`src/rtl/mc_ctrl.sv`:
```
// -----------------------------------------------------------------------------
// mc_ctrl -- multi-cycle MIPS control unit.
//
// Sequences each fetched instruction through IF/ID/EX/MEM/WB. It latches the
// opcode and funct fields into an internal IR during IF and decodes only from
// that IR afterwards. Every output is a function of registered state (Moore),
// so nothing here forms a combinational path from Op/Funct to an output.
//
// Ports:
//   CLK      in   1   system clock, rising edge
//   RST      in   1   asynchronous active-high reset
//   Op       in   6   INST[31:26] from the fetch stage
//   Funct    in   6   INST[5:0] from the fetch stage
//   PCWr     out  1   PC write enable, one cycle per instruction
//   IRWr     out  1   IR load strobe (IF only)
//   RegDst   out  1   1 = rd, 0 = rt as the write register
//   ALUSrc   out  1   1 = sign-extended imm16, 0 = rt
//   MemtoReg out  1   1 = write back from data memory
//   RegWr    out  1   register-file write strobe
//   MemRd    out  1   data-memory read strobe
//   MemWr    out  1   data-memory write strobe
//   Branch   out  1   conditional-branch select (ANDed with Zero downstream)
//   Jump     out  1   unconditional-jump select
//   ALUCtrl  out  3   000 and, 001 or, 010 add, 110 sub, 111 slt
//   State    out  3   IF=0, ID=1, EX=2, MEM=3, WB=4
//   Illegal  out  1   sticky unsupported-instruction flag
//   InstCnt  out  32  retired-instruction count (wraps)
// -----------------------------------------------------------------------------
module mc_ctrl (
    input  logic        CLK,
    input  logic        RST,
    input  logic [5:0]  Op,
    input  logic [5:0]  Funct,
    output logic        PCWr,
    output logic        IRWr,
    output logic        RegDst,
    output logic        ALUSrc,
    output logic        MemtoReg,
    output logic        RegWr,
    output logic        MemRd,
    output logic        MemWr,
    output logic        Branch,
    output logic        Jump,
    output logic [2:0]  ALUCtrl,
    output logic [2:0]  State,
    output logic        Illegal,
    output logic [31:0] InstCnt
);

    typedef enum logic [2:0] {
        ST_IF  = 3'd0,
        ST_ID  = 3'd1,
        ST_EX  = 3'd2,
        ST_MEM = 3'd3,
        ST_WB  = 3'd4
    } state_e;

    typedef enum logic [2:0] {
        IC_R, IC_LW, IC_SW, IC_BEQ, IC_J, IC_ADDI, IC_ILL
    } iclass_e;

    state_e      state_q, state_d;
    logic [5:0]  op_q, op_d;
    logic [5:0]  funct_q, funct_d;
    logic        illegal_q, illegal_d;
    logic [31:0] inst_cnt_q, inst_cnt_d;

    iclass_e     iclass;
    logic [2:0]  r_alu;

    // Instruction class decoded from the latched IR only.
    always_comb begin
        // NOTE: every variable gets a default before the case so no path
        // leaves it unassigned; otherwise synthesis infers a latch.
        iclass = IC_ILL;
        r_alu  = 3'b000;
        case (op_q)
            6'h00: begin
                case (funct_q)
                    6'h20: begin iclass = IC_R; r_alu = 3'b010; end
                    6'h22: begin iclass = IC_R; r_alu = 3'b110; end
                    6'h24: begin iclass = IC_R; r_alu = 3'b000; end
                    6'h25: begin iclass = IC_R; r_alu = 3'b001; end
                    6'h2A: begin iclass = IC_R; r_alu = 3'b111; end
                    default: iclass = IC_ILL;
                endcase
            end
            6'h23:   iclass = IC_LW;
            6'h2B:   iclass = IC_SW;
            6'h04:   iclass = IC_BEQ;
            6'h02:   iclass = IC_J;
            6'h08:   iclass = IC_ADDI;
            default: iclass = IC_ILL;
        endcase
    end

    logic pc_wr, ir_wr, reg_wr, mem_rd, mem_wr;
    logic level_en;

    // Next-state, strobes and IR/flag/counter updates.
    always_comb begin
        state_d   = ST_IF;
        op_d      = op_q;
        funct_d   = funct_q;
        illegal_d = illegal_q;
        pc_wr     = 1'b0;
        ir_wr     = 1'b0;
        reg_wr    = 1'b0;
        mem_rd    = 1'b0;
        mem_wr    = 1'b0;
        level_en  = 1'b0;

        case (state_q)
            ST_IF: begin
                ir_wr   = 1'b1;
                op_d    = Op;
                funct_d = Funct;
                state_d = ST_ID;
            end
            ST_ID: begin
                level_en = 1'b1;
                if (iclass == IC_J || iclass == IC_ILL) begin
                    // Illegal instructions retire as a plain PC+4 step.
                    pc_wr     = 1'b1;
                    illegal_d = illegal_q | (iclass == IC_ILL);
                    state_d   = ST_IF;
                end else begin
                    state_d = ST_EX;
                end
            end
            ST_EX: begin
                level_en = 1'b1;
                case (iclass)
                    IC_BEQ: begin
                        pc_wr   = 1'b1;
                        state_d = ST_IF;
                    end
                    IC_LW, IC_SW: state_d = ST_MEM;
                    default:      state_d = ST_WB;
                endcase
            end
            ST_MEM: begin
                level_en = 1'b1;
                if (iclass == IC_LW) begin
                    mem_rd  = 1'b1;
                    state_d = ST_WB;
                end else if (iclass == IC_SW) begin
                    mem_wr  = 1'b1;
                    pc_wr   = 1'b1;
                    state_d = ST_IF;
                end else begin
                    state_d = ST_IF;
                end
            end
            ST_WB: begin
                level_en = 1'b1;
                reg_wr   = 1'b1;
                pc_wr    = 1'b1;
                state_d  = ST_IF;
            end
            // Unused encodings fall back to IF with every strobe low.
            default: state_d = ST_IF;
        endcase

        inst_cnt_d = inst_cnt_q + {31'd0, pc_wr};
    end

    // Level controls: decoded from IR, held from ID to the last state, 0 in IF.
    always_comb begin
        RegDst   = 1'b0;
        ALUSrc   = 1'b0;
        MemtoReg = 1'b0;
        Branch   = 1'b0;
        Jump     = 1'b0;
        ALUCtrl  = 3'b000;
        if (level_en) begin
            RegDst   = (iclass == IC_R);
            ALUSrc   = (iclass == IC_LW) || (iclass == IC_SW) || (iclass == IC_ADDI);
            MemtoReg = (iclass == IC_LW);
            Branch   = (iclass == IC_BEQ);
            Jump     = (iclass == IC_J);
            case (iclass)
                IC_R:                  ALUCtrl = r_alu;
                IC_LW, IC_SW, IC_ADDI: ALUCtrl = 3'b010;
                IC_BEQ:                ALUCtrl = 3'b110;
                default:               ALUCtrl = 3'b000;
            endcase
        end
    end

    always_ff @(posedge CLK or posedge RST) begin
        if (RST) begin
            state_q    <= ST_IF;
            op_q       <= 6'd0;
            funct_q    <= 6'd0;
            illegal_q  <= 1'b0;
            inst_cnt_q <= 32'd0;
        end else begin
            // NOTE: non-blocking assignments so every flop samples the
            // pre-edge values, independent of statement order.
            state_q    <= state_d;
            op_q       <= op_d;
            funct_q    <= funct_d;
            illegal_q  <= illegal_d;
            inst_cnt_q <= inst_cnt_d;
        end
    end

    assign PCWr    = pc_wr;
    assign IRWr    = ir_wr;
    assign RegWr   = reg_wr;
    assign MemRd   = mem_rd;
    assign MemWr   = mem_wr;
    assign State   = state_q;
    assign Illegal = illegal_q;
    assign InstCnt = inst_cnt_q;

endmodule
```
`config.mk`:
```
export PLATFORM = asap7
export DESIGN_NAME = mc_ctrl
export DESIGN_NICKNAME = d
export VERILOG_FILES = /design/src/rtl/mc_ctrl.sv
export SDC_FILE = /design/constraint.sdc
export NUM_CORES = 1
export LEC_CHECK = 0
export CORE_MARGIN = 0.5
export CORE_UTILIZATION = 40
export CORNER = BC
export DETAILED_ROUTE_END_ITERATION = 8
export DONT_BUFFER_PORTS = 1
export PLACE_DENSITY = 0.69
export SYNTH_ARGS = -nofsm -noshare
export SYNTH_HDL_FRONTEND = slang
export SYNTH_SLANG_ARGS = --single-unit
```
`constraint.sdc`:
```
# times in ps, capacitances in fF
create_clock -name CLK -period 350 [get_ports CLK]
set_input_delay 87.5 -clock CLK [delete_from_list [all_inputs] [get_ports CLK]]
set_output_delay 87.5 -clock CLK [all_outputs]
set_load 0.5 [all_outputs]
```
* After elaboration in Yosys (flattened, before gate mapping)
Cells that the tools add are included.
Word-level totals: register bits after elaboration 48, input port bits 14, output and inout bits 49, logic and storage cells 64
Operators by class: add/sub/neg operators 1, eq/ne operators 20, mux-type cells 26, bitwise logic cells 1, reductions and logical operators 11
Operator list (number):
- 6-bit equality test, second input constant | 7
- 32-bit by 1-bit adder with 32-bit output | 1
- 3-bit one-hot mux with 4 select lines | 2
- 3-bit one-hot mux with 6 select lines | 1
- 1-bit 2-to-1 mux | 15
- 3-bit by 2-bit equality test with 1-bit output, second input constant | 4
- 3-bit equality test, second input constant | 4
- 3-bit 2-to-1 mux | 4
- 3-bit one-hot mux with 3 select lines | 1
- 3-bit by 1-bit equality test with 1-bit output, second input constant | 2
- 6-bit by 2-bit equality test with 1-bit output, second input constant | 1
- 6-bit by 3-bit equality test with 1-bit output, second input constant | 1
- 6-bit by 4-bit equality test with 1-bit output, second input constant | 1
- 3-bit zero test | 2
- 6-bit zero test | 1
- 3-bit one-hot mux with 2 select lines | 1
- 5-bit OR reduction | 1
- 1-bit one-hot mux with 4 select lines | 1
- 4-bit OR reduction | 1
- 1-bit logical OR | 3
- 3-bit OR reduction | 1
- 2-bit 2-to-1 mux | 1
- 2-bit AND reduction | 1
- 2-bit OR reduction | 1
- 1-bit OR | 1

* Longest topological paths before layout
Gate-level depths: netlist of run 1.
depth after elaboration 9, gate-level depth with buffers 9, gate-level depth less buffers 8

* Least setup slack after synthesis of run 1
No wires, ideal clock.
path kind reg2out, from register op_q[5], to output port ALUCtrl[0], data arrival time 196.0 ps, data required time 262.5 ps, slack 66.5 ps, stages on the path, launching flop included 9, path buffers 1, cell sequence DFFASRHQNx1 > BUFx3 > NOR3x1 > AND2x2 > NAND2x1 > OA21x2 > AND4x1 > AND4x1 > AND4x1
On the way: longest elaborated chain between the ends 6, elaborated cells between the ends (all ways) 16, classes of those cells 9 x eq/ne; 4 x mux; 3 x reduce/logical
Ends and longest elaborated chain:
- from (decl) | RTL line 63 | logic [5:0] op_q, op_d;
- from (signal assigned) | RTL line 202 | op_q <= op_d;
- 6-bit by 4-bit equality test with 1-bit output, or another cell as far along | RTL line 77 | case (op_q)
- 3-bit one-hot mux with 6 select lines | RTL line 77
- 3-bit by 1-bit equality test with 1-bit output, or another cell as far along | RTL line 182 | case (iclass)
- 3-bit OR reduction | RTL line 182
- 3-bit one-hot mux with 3 select lines * | RTL line 182
- 3-bit 2-to-1 mux * | RTL line 176 | if (level_en) begin
- to (decl) | RTL line 44 | output logic [2:0] ALUCtrl,
Mark *: on every way between the ends. The rest lies on a longest branch, timed or not.

* Worst setup path after layout of run 1
Ends and elaborated chain as after synthesis.

==> out/metrics.yaml, run 1 <==
run_status:
  status: "complete, no violations"
logic_synthesis:
  synth_top_cell_by_area: "DFFASRHQNx1"
  ys_top_cells_by_area: "DFFASRHQNx1 45%, XNOR2x1 8.1%, OR4x1 5.5%"
  yosysTopAreaCellShare_pct: 44.6
  synth_area_per_cell_um2: 0.145
  synth-seq-cells: 48
  synth_cells: 282
  ys_types: 31
  yosysSeqAreaShare_pct: 44.6
  ys.warnings.count: 1
  netlist_area_um2: 40.8
finish:
  final_common_cell: "INVx1"
  nNetsFinal: 351
  design_area_um2: 45.6
  antenna_cells: 0
  num-fill-cells: 523
  syn_to_final_growth_pct: 11.7
  multiInputGateArea_um2: 19.2
  final_cell_mix: "51 x INVx1, 48 x DFFASRHQNx1, 48 x TIEHIx1"
  drive_gt1_share_pct: 23.1
  final-seq-area_um2: 18.2
  final_cell_count_no_fill: 412
place:
  placed_cells: 395
  hpwl_um: 545
  pre_cts_slack_ps: 43.9
  place_area_um2: 44.2
  gp_congestion: 0.557
  port_buffers: 0
die:
  dieHeight_um: 11.1
  die-area_um2: 123
  start_util_pct: 40.7
  row_count: 37
  core_area_um2: 100
  die_x_um: 11.1
  num_io_pins: 63
sta:
  fmax_mhz: 2940
  finalSetupViolations: 0
  finalCritPeriodShare_pct: 97.2
  fin_worst_skew_ps: 5.46
  min_period_ps: 340
  worstMarginPinSlew_ps: 116
  finalHoldViolations: 0
  holdWs_ps: 38.0
  slew_violations: 0
  max-slew-margin-rel_pct: 63.7
  setup_ws_ps: 9.73
worst_setup_path:
  crit_type: "reg2out"
  startpoint: "op_q[5]"
  required_ps: 263
  crit_arrival_ps: 253
  slowest_delay_ps: 53
  cpMaxStageDelayCell: "DFFASRHQNx1"
  cp-start-kind: "flop"
  end_kind: "primary output"
  critPathBufInv: 1
  crit_top_cell: "AND4x1"
  r2r-start: "op_q[2]"
  crit_path_cell_trace: "BUFx3 -> AND4x2 -> NAND2x1 -> AO21x1 -> OA21x2 -> AND4x1 -> AND4x1 -> AND4x1"
  cp_max_fo: 6
  critical_path.top_delay_family: "simple AND/OR/NAND/NOR gates"
flow_run:
  max-cap-violations: 0
clock_network:
  clockBufferDepth: 2
  insertion_delay_ps: 43
  cts_resized: 0
  numCtsBuffers: 5
  cts_tree: "done"
  htreeDepth: 2
  cts.root.buffer_cell: "BUFx2"
  clkSlewWorstSetupHoldPaths_ps: 33
  cts_sinks: 48
grt:
  grt_pass1_wl_um: 1200
  overflow: 0
  grt_pass1_vias: 2502
  grt.total_usage_pct: 7.46
  grt_start_max_net_pins: 49
routing:
  via_count: 2669
  firstDrtPassIters: 4
  via_per_inst: 6.48
  ant_nets: 0
  routed_wirelength_um: 744
  wl_per_cell_um: 1.81
  first_iter_violations: 57
  drc: 0
power:
  leakage_uw: 0.0218
  p_total_uw: 785
  irDropWorstVdd_uv: 4260
  p_per_area_mw_per_mm2: 17200
worst_hold_path:
  min_path_type: "reg2reg"
  min_from: "Illegal"
[final timing paths]
check,end,slack [ps],depth (start not counted)
min in group asynchronous,funct_q[4],60,2
hold / removal,Illegal,38,1
hold reg to reg,Illegal,38,1
setup / recovery,ALUCtrl[0],10,8
max in group asynchronous,InstCnt[30],258,2
setup reg to reg,InstCnt[27],64,8
[cell families after synthesis]
group	after synthesis	synth area share [%]
and+or+nand+nor	104	24.9
buffers and inverters	63	8.32
DFF	48	44.6
xor gates and xnor gates	33	13.6
AOI/OAI and AO/OA	32	8.11
adders and majority gates	1	0.322
other	1	0.107
[final cells by class]
| cell class | instances | share of cell area (%) |
|---|---|---|
| Clock buffer | 5 | 0.800 |
| Clock inverter | 3 | 0.480 |
| Inverter | 51 | 4.89 |
| Multi-Input combinational cell | 170 | 42.1 |
| Sequential cell | 48 | 39.9 |
| Tap cell | 74 | 4.73 |
| Tie cell | 48 | 4.61 |
| Timing Repair Buffer | 13 | 2.50 |
[state kept, by name (all words and copies together), names as in the netlist]
register and flops:
Illegal 1, funct_q 6, State 3, op_q 6, InstCnt 32
[routing by layer]
metal | up-vias | wire length, µm | global-route usage, %
M5 | 0 | 24 | 1.67
M2 | 1467 | 267 | 16.8
M7 | - | 0 | 0
M4 | 31 | 77 | 3.03
M3 | 179 | 374 | 15.1
M6 | 0 | 0 | 0
M1 | 992 | - | -
[Yosys cell counts]
cell / number
XNOR2x1: 19
INVx1: 51
OA211x2: 3
BUFx3: 4
AND5x1: 1
AND4x2: 1
TIEHIx1: 1
XNOR2x2: 12
NAND3x1: 1
AO32x1: 3
OR2x2: 13
AO21x1: 6
BUFx4f: 2
AND4x1: 11
OA21x2: 17
XOR2x2: 2
AND2x2: 7
OR5x1: 11
NOR3x1: 1
MAJx2: 1
AND3x1: 7
OAI21x1: 2
OR4x1: 22
AOI21x1: 1
OR3x1: 16
NOR2x1: 3
AND2x4: 1
DFFASRHQNx1: 48
BUFx2: 4
NAND2x1: 9
BUFx6f: 2
[where the power goes]
group / internal, µW / leakage (µW) / total [µW] / switching [µW]
combinational: 197 / 0.0162 / 419 / 221
clock: 24.7 / 0.000364 / 94.4 / 69.8
sequential: 225 / 0.00520 / 272 / 47.4
[per-stage QoR]
stage                     setup TNS (ps)  util, %
final                                  0     45.4
after global routing              -0.261     45.4
after CTS                              0     45.1
after detailed placement               0     44.1
after global placement                 0     44.1
after floorplan                        0        -
[timing repair]
item,in CTS,in global routing
setup buffers,5,4
pin swaps,0,1
cloned,0,0
hold buffers,0,0
setup endpoints to repair,1,1
Power figures use the tool's default switching activity.
==> inputs of run 2 (changes only) <==
--- a/config.mk
+++ b/config.mk
@@ -5,12 +5,12 @@
 export SDC_FILE = /design/constraint.sdc
 export NUM_CORES = 1
 export LEC_CHECK = 0
+export BUFFER_PORTS_ARGS = -buffer_cell BUFx2_ASAP7_75t_R
 export CORE_MARGIN = 0.5
 export CORE_UTILIZATION = 40
 export CORNER = BC
 export DETAILED_ROUTE_END_ITERATION = 8
-export DONT_BUFFER_PORTS = 1
-export PLACE_DENSITY = 0.69
+export PLACE_DENSITY = 0.74
 export SYNTH_ARGS = -nofsm -noshare
 export SYNTH_HDL_FRONTEND = slang
 export SYNTH_SLANG_ARGS = --single-unit
==> run 2 against run 1 <==
  * Flip-flop and latch count did not move
  * Worst setup slack worse by 7.6 ps
  * Sequential share of layout area decreased by 4.0 points
  * First-iteration DRC count up 37%
  * Power increased by 6.4%
  * Fmax shrank 2.2%
  * Worst hold slack better by 0.64 ps
  * Largest cell class unchanged
==> out/metrics.yaml, run 2 (same netlist as run 1, synthesis figures left out) <==
worst_setup_path:
  crit_arrival_ps: 260  # was 253 ps
  startpoint: "op_q[0]"  # was op_q[5]
  r2r-start: "op_q[0]"  # was op_q[2]
  crit_type: "reg2out"  # unchanged
  cp-endpoint: "ALUCtrl[0]"  # unchanged
  crit_cells: 9  # was 8
  rr_worst_depth: 9  # was 8
  r2r-end: "InstCnt[12]"  # was InstCnt[27]
  critPathBufInv: 2  # was 1
  slowest_delay_ps: 51  # was 53 ps
  critical_path.top_delay_family: "simple AND/OR/NAND/NOR gates"  # unchanged
  cp-start-kind: "flop"  # unchanged
  rrSetupSlack_ps: 67  # was 64 ps
  cp_max_fo: 5  # was 6
  crit_path_cell_trace: "BUFx3 -> AND4x2 -> NAND2x1 -> AO21x1 -> OA21x2 -> AND4x1 -> AND4x1 -> AND4x1 -> BUFx3"  # was BUFx3 -> AND4x2 -> NAND2x1 -> AO21x1 -> OA21x2 -> AND4x1 -> AND4x1 -> AND4x1
  cpMaxStageDelayCell: "DFFASRHQNx1"  # unchanged
  end_kind: "primary output"  # unchanged
  crit_top_cell: "AND4x1"  # unchanged
  required_ps: 263  # about the same
finish:
  syn_to_final_growth_pct: 24.0  # was 11.7%
  design_area_um2: 50.6  # was 45.6 µm²
  final_common_cell: "BUFx2"  # was INVx1
  utilization_pct: 50.4  # was 45.4%
  drive_gt1_share_pct: 35.6  # was 23.1%
  largest_reg_flops: 32  # unchanged
  final_cell_mix: "66 x BUFx2, 50 x INVx1, 48 x DFFASRHQNx1, 48 x TIEHIx1, 22 x OR4x1"  # was 51 x INVx1, 48 x DFFASRHQNx1, 48 x TIEHIx1
  antenna_cells: 0  # unchanged
  nNetsFinal: 415  # was 351
clock_network:
  insertion_delay_ps: 44  # was 43 ps
  cts.root.buffer_cell: "BUFx2"  # unchanged
  numCtsBuffers: 5  # unchanged
  cts_sinks: 48  # unchanged
  htreeDepth: 2  # unchanged
  cts_tree: "done"  # unchanged
  clkSlewWorstSetupHoldPaths_ps: 34  # was 33 ps
  clockBufferDepth: 2  # unchanged
routing:
  via_per_inst: 6.29  # was 6.48
  first_iter_violations: 78  # was 57
  drc: 0  # unchanged
  via_count: 2995  # was 2669
  wl_per_cell_um: 1.63  # was 1.81 µm
  routed_wirelength_um: 777  # was 744 µm
  ant_nets: 0  # unchanged
  firstDrtPassIters: 3  # was 4
sta:
  max-slew-margin-rel_pct: 76.7  # was 63.7%
  worstMarginPinSlew_ps: 74.5  # was 116 ps
  finalHoldViolations: 0  # unchanged
  rsz0062_at_grt: "true"
  fin_tns_setup_ps: 0  # unchanged
  finalCritPeriodShare_pct: 99.4  # was 97.2%
  fmax_mhz: 2870  # was 2940 MHz
  min_period_ps: 348  # was 340 ps
  finalSetupViolations: 0  # unchanged
  setup_ws_ps: 2.12  # was 9.73 ps
  fin_worst_skew_ps: 5.25  # was 5.46 ps
  slew_violations: 0  # unchanged
worst_hold_path:
  min_path_type: "reg2reg"  # unchanged
  holdPathStages: 1  # unchanged
place:
  hpwl_um: 575  # was 545 µm
  pre_cts_slack_ps: 30.5  # was 43.9 ps
  place_area_um2: 48.9  # was 44.2 µm²
  port_buffers: 62  # was 0
  gp_congestion: 0.532  # was 0.557
grt:
  overflow: 0  # unchanged
  grt_start_max_net_pins: 38  # was 49
  grt.total_usage_pct: 8.00  # was 7.46%
  grt_pass1_wl_um: 1300  # was 1200 µm
  grt_pass1_vias: 2825  # was 2502
die:
  row_count: 37  # unchanged
  dieHeight_um: 11.1  # unchanged
  start_util_pct: 40.7  # unchanged
  die-area_um2: 123  # unchanged
  num_io_pins: 63  # unchanged
  die_x_um: 11.1  # unchanged
  core_area_um2: 100  # unchanged
power:
  p_per_area_mw_per_mm2: 16500  # was 17200 mW/mm²
  p_total_uw: 836  # was 785 µW
  irDropWorstVdd_uv: 4720  # was 4260 µV
  leakage_uw: 0.0259  # was 0.0218 µW
flow_run:
  max-cap-violations: 0  # unchanged
run_status:
  status: "complete, no violations"  # unchanged
-- run 2: worst min path at each step --
stage	startpoint	slack (ps)	to
after floorplan	Illegal	36	Illegal
after global placement	Illegal	38	Illegal
after detailed placement	Illegal	38	Illegal
after CTS	Illegal	39	Illegal
after global routing	Illegal	40	Illegal
final	Illegal	39	Illegal
-- run 2: final cells by class --
cell class              count  area [µm²]
clock inverters             3       0.467
tie cells                  48        2.10
inverters                  51        2.25
fillers                   530        49.7
flip-flops and latches     48        18.2
repair buffers             77        5.90
well taps                  74        2.16
multi-input cells         170        19.2
clock buffers               5       0.365
-- run 2: worst register-to-register path: cells and delay by family (launching register included) --
family	cells	stage delay [ps]
buffers and inverters	3	62
DFF	1	51
xor gates and xnor gates	1	10
and+or+nand+nor	3	101
AOI/OAI and AO/OA	2	46
-- run 2: per-stage QoR --
stage | std cells | hold slack, ps
floorplan | 329 | 35.9
global placement | 458 | 37.6
detailed placement | 458 | 38.4
CTS | 475 | 39.0
global route | 476 | 40.5
finish | 476 | 38.6
-- run 2: report_power, final --
group / leakage, µW / internal [µW] / switching (µW) / total [µW]
Clock: 0.000409 / 26.3 / 75.3 / 102
Sequential: 0.00520 / 225 / 45.5 / 270
Combinational: 0.0203 / 227 / 237 / 464
-- run 2: metal layers --
| layer | up-vias | global-route usage (%) | wire, µm |
|---|---|---|---|
| M7 | - | 0 | 0 |
| M6 | 0 | 0 | 0 |
| M5 | 0 | 1.80 | 19 |
| M4 | 32 | 2.43 | 71 |
| M3 | 187 | 16.5 | 405 |
| M2 | 1662 | 18.3 | 281 |
| M1 | 1114 | - | - |
-- run 2: timing repair --
action                     in CTS  in global routing
hold buffers                    0                  0
gates cloned                    0                  0
setup endpoints to repair       3                  2
pin swaps                       1                  2
setup buffers                   9                  1
gates resized for setup         0                  2
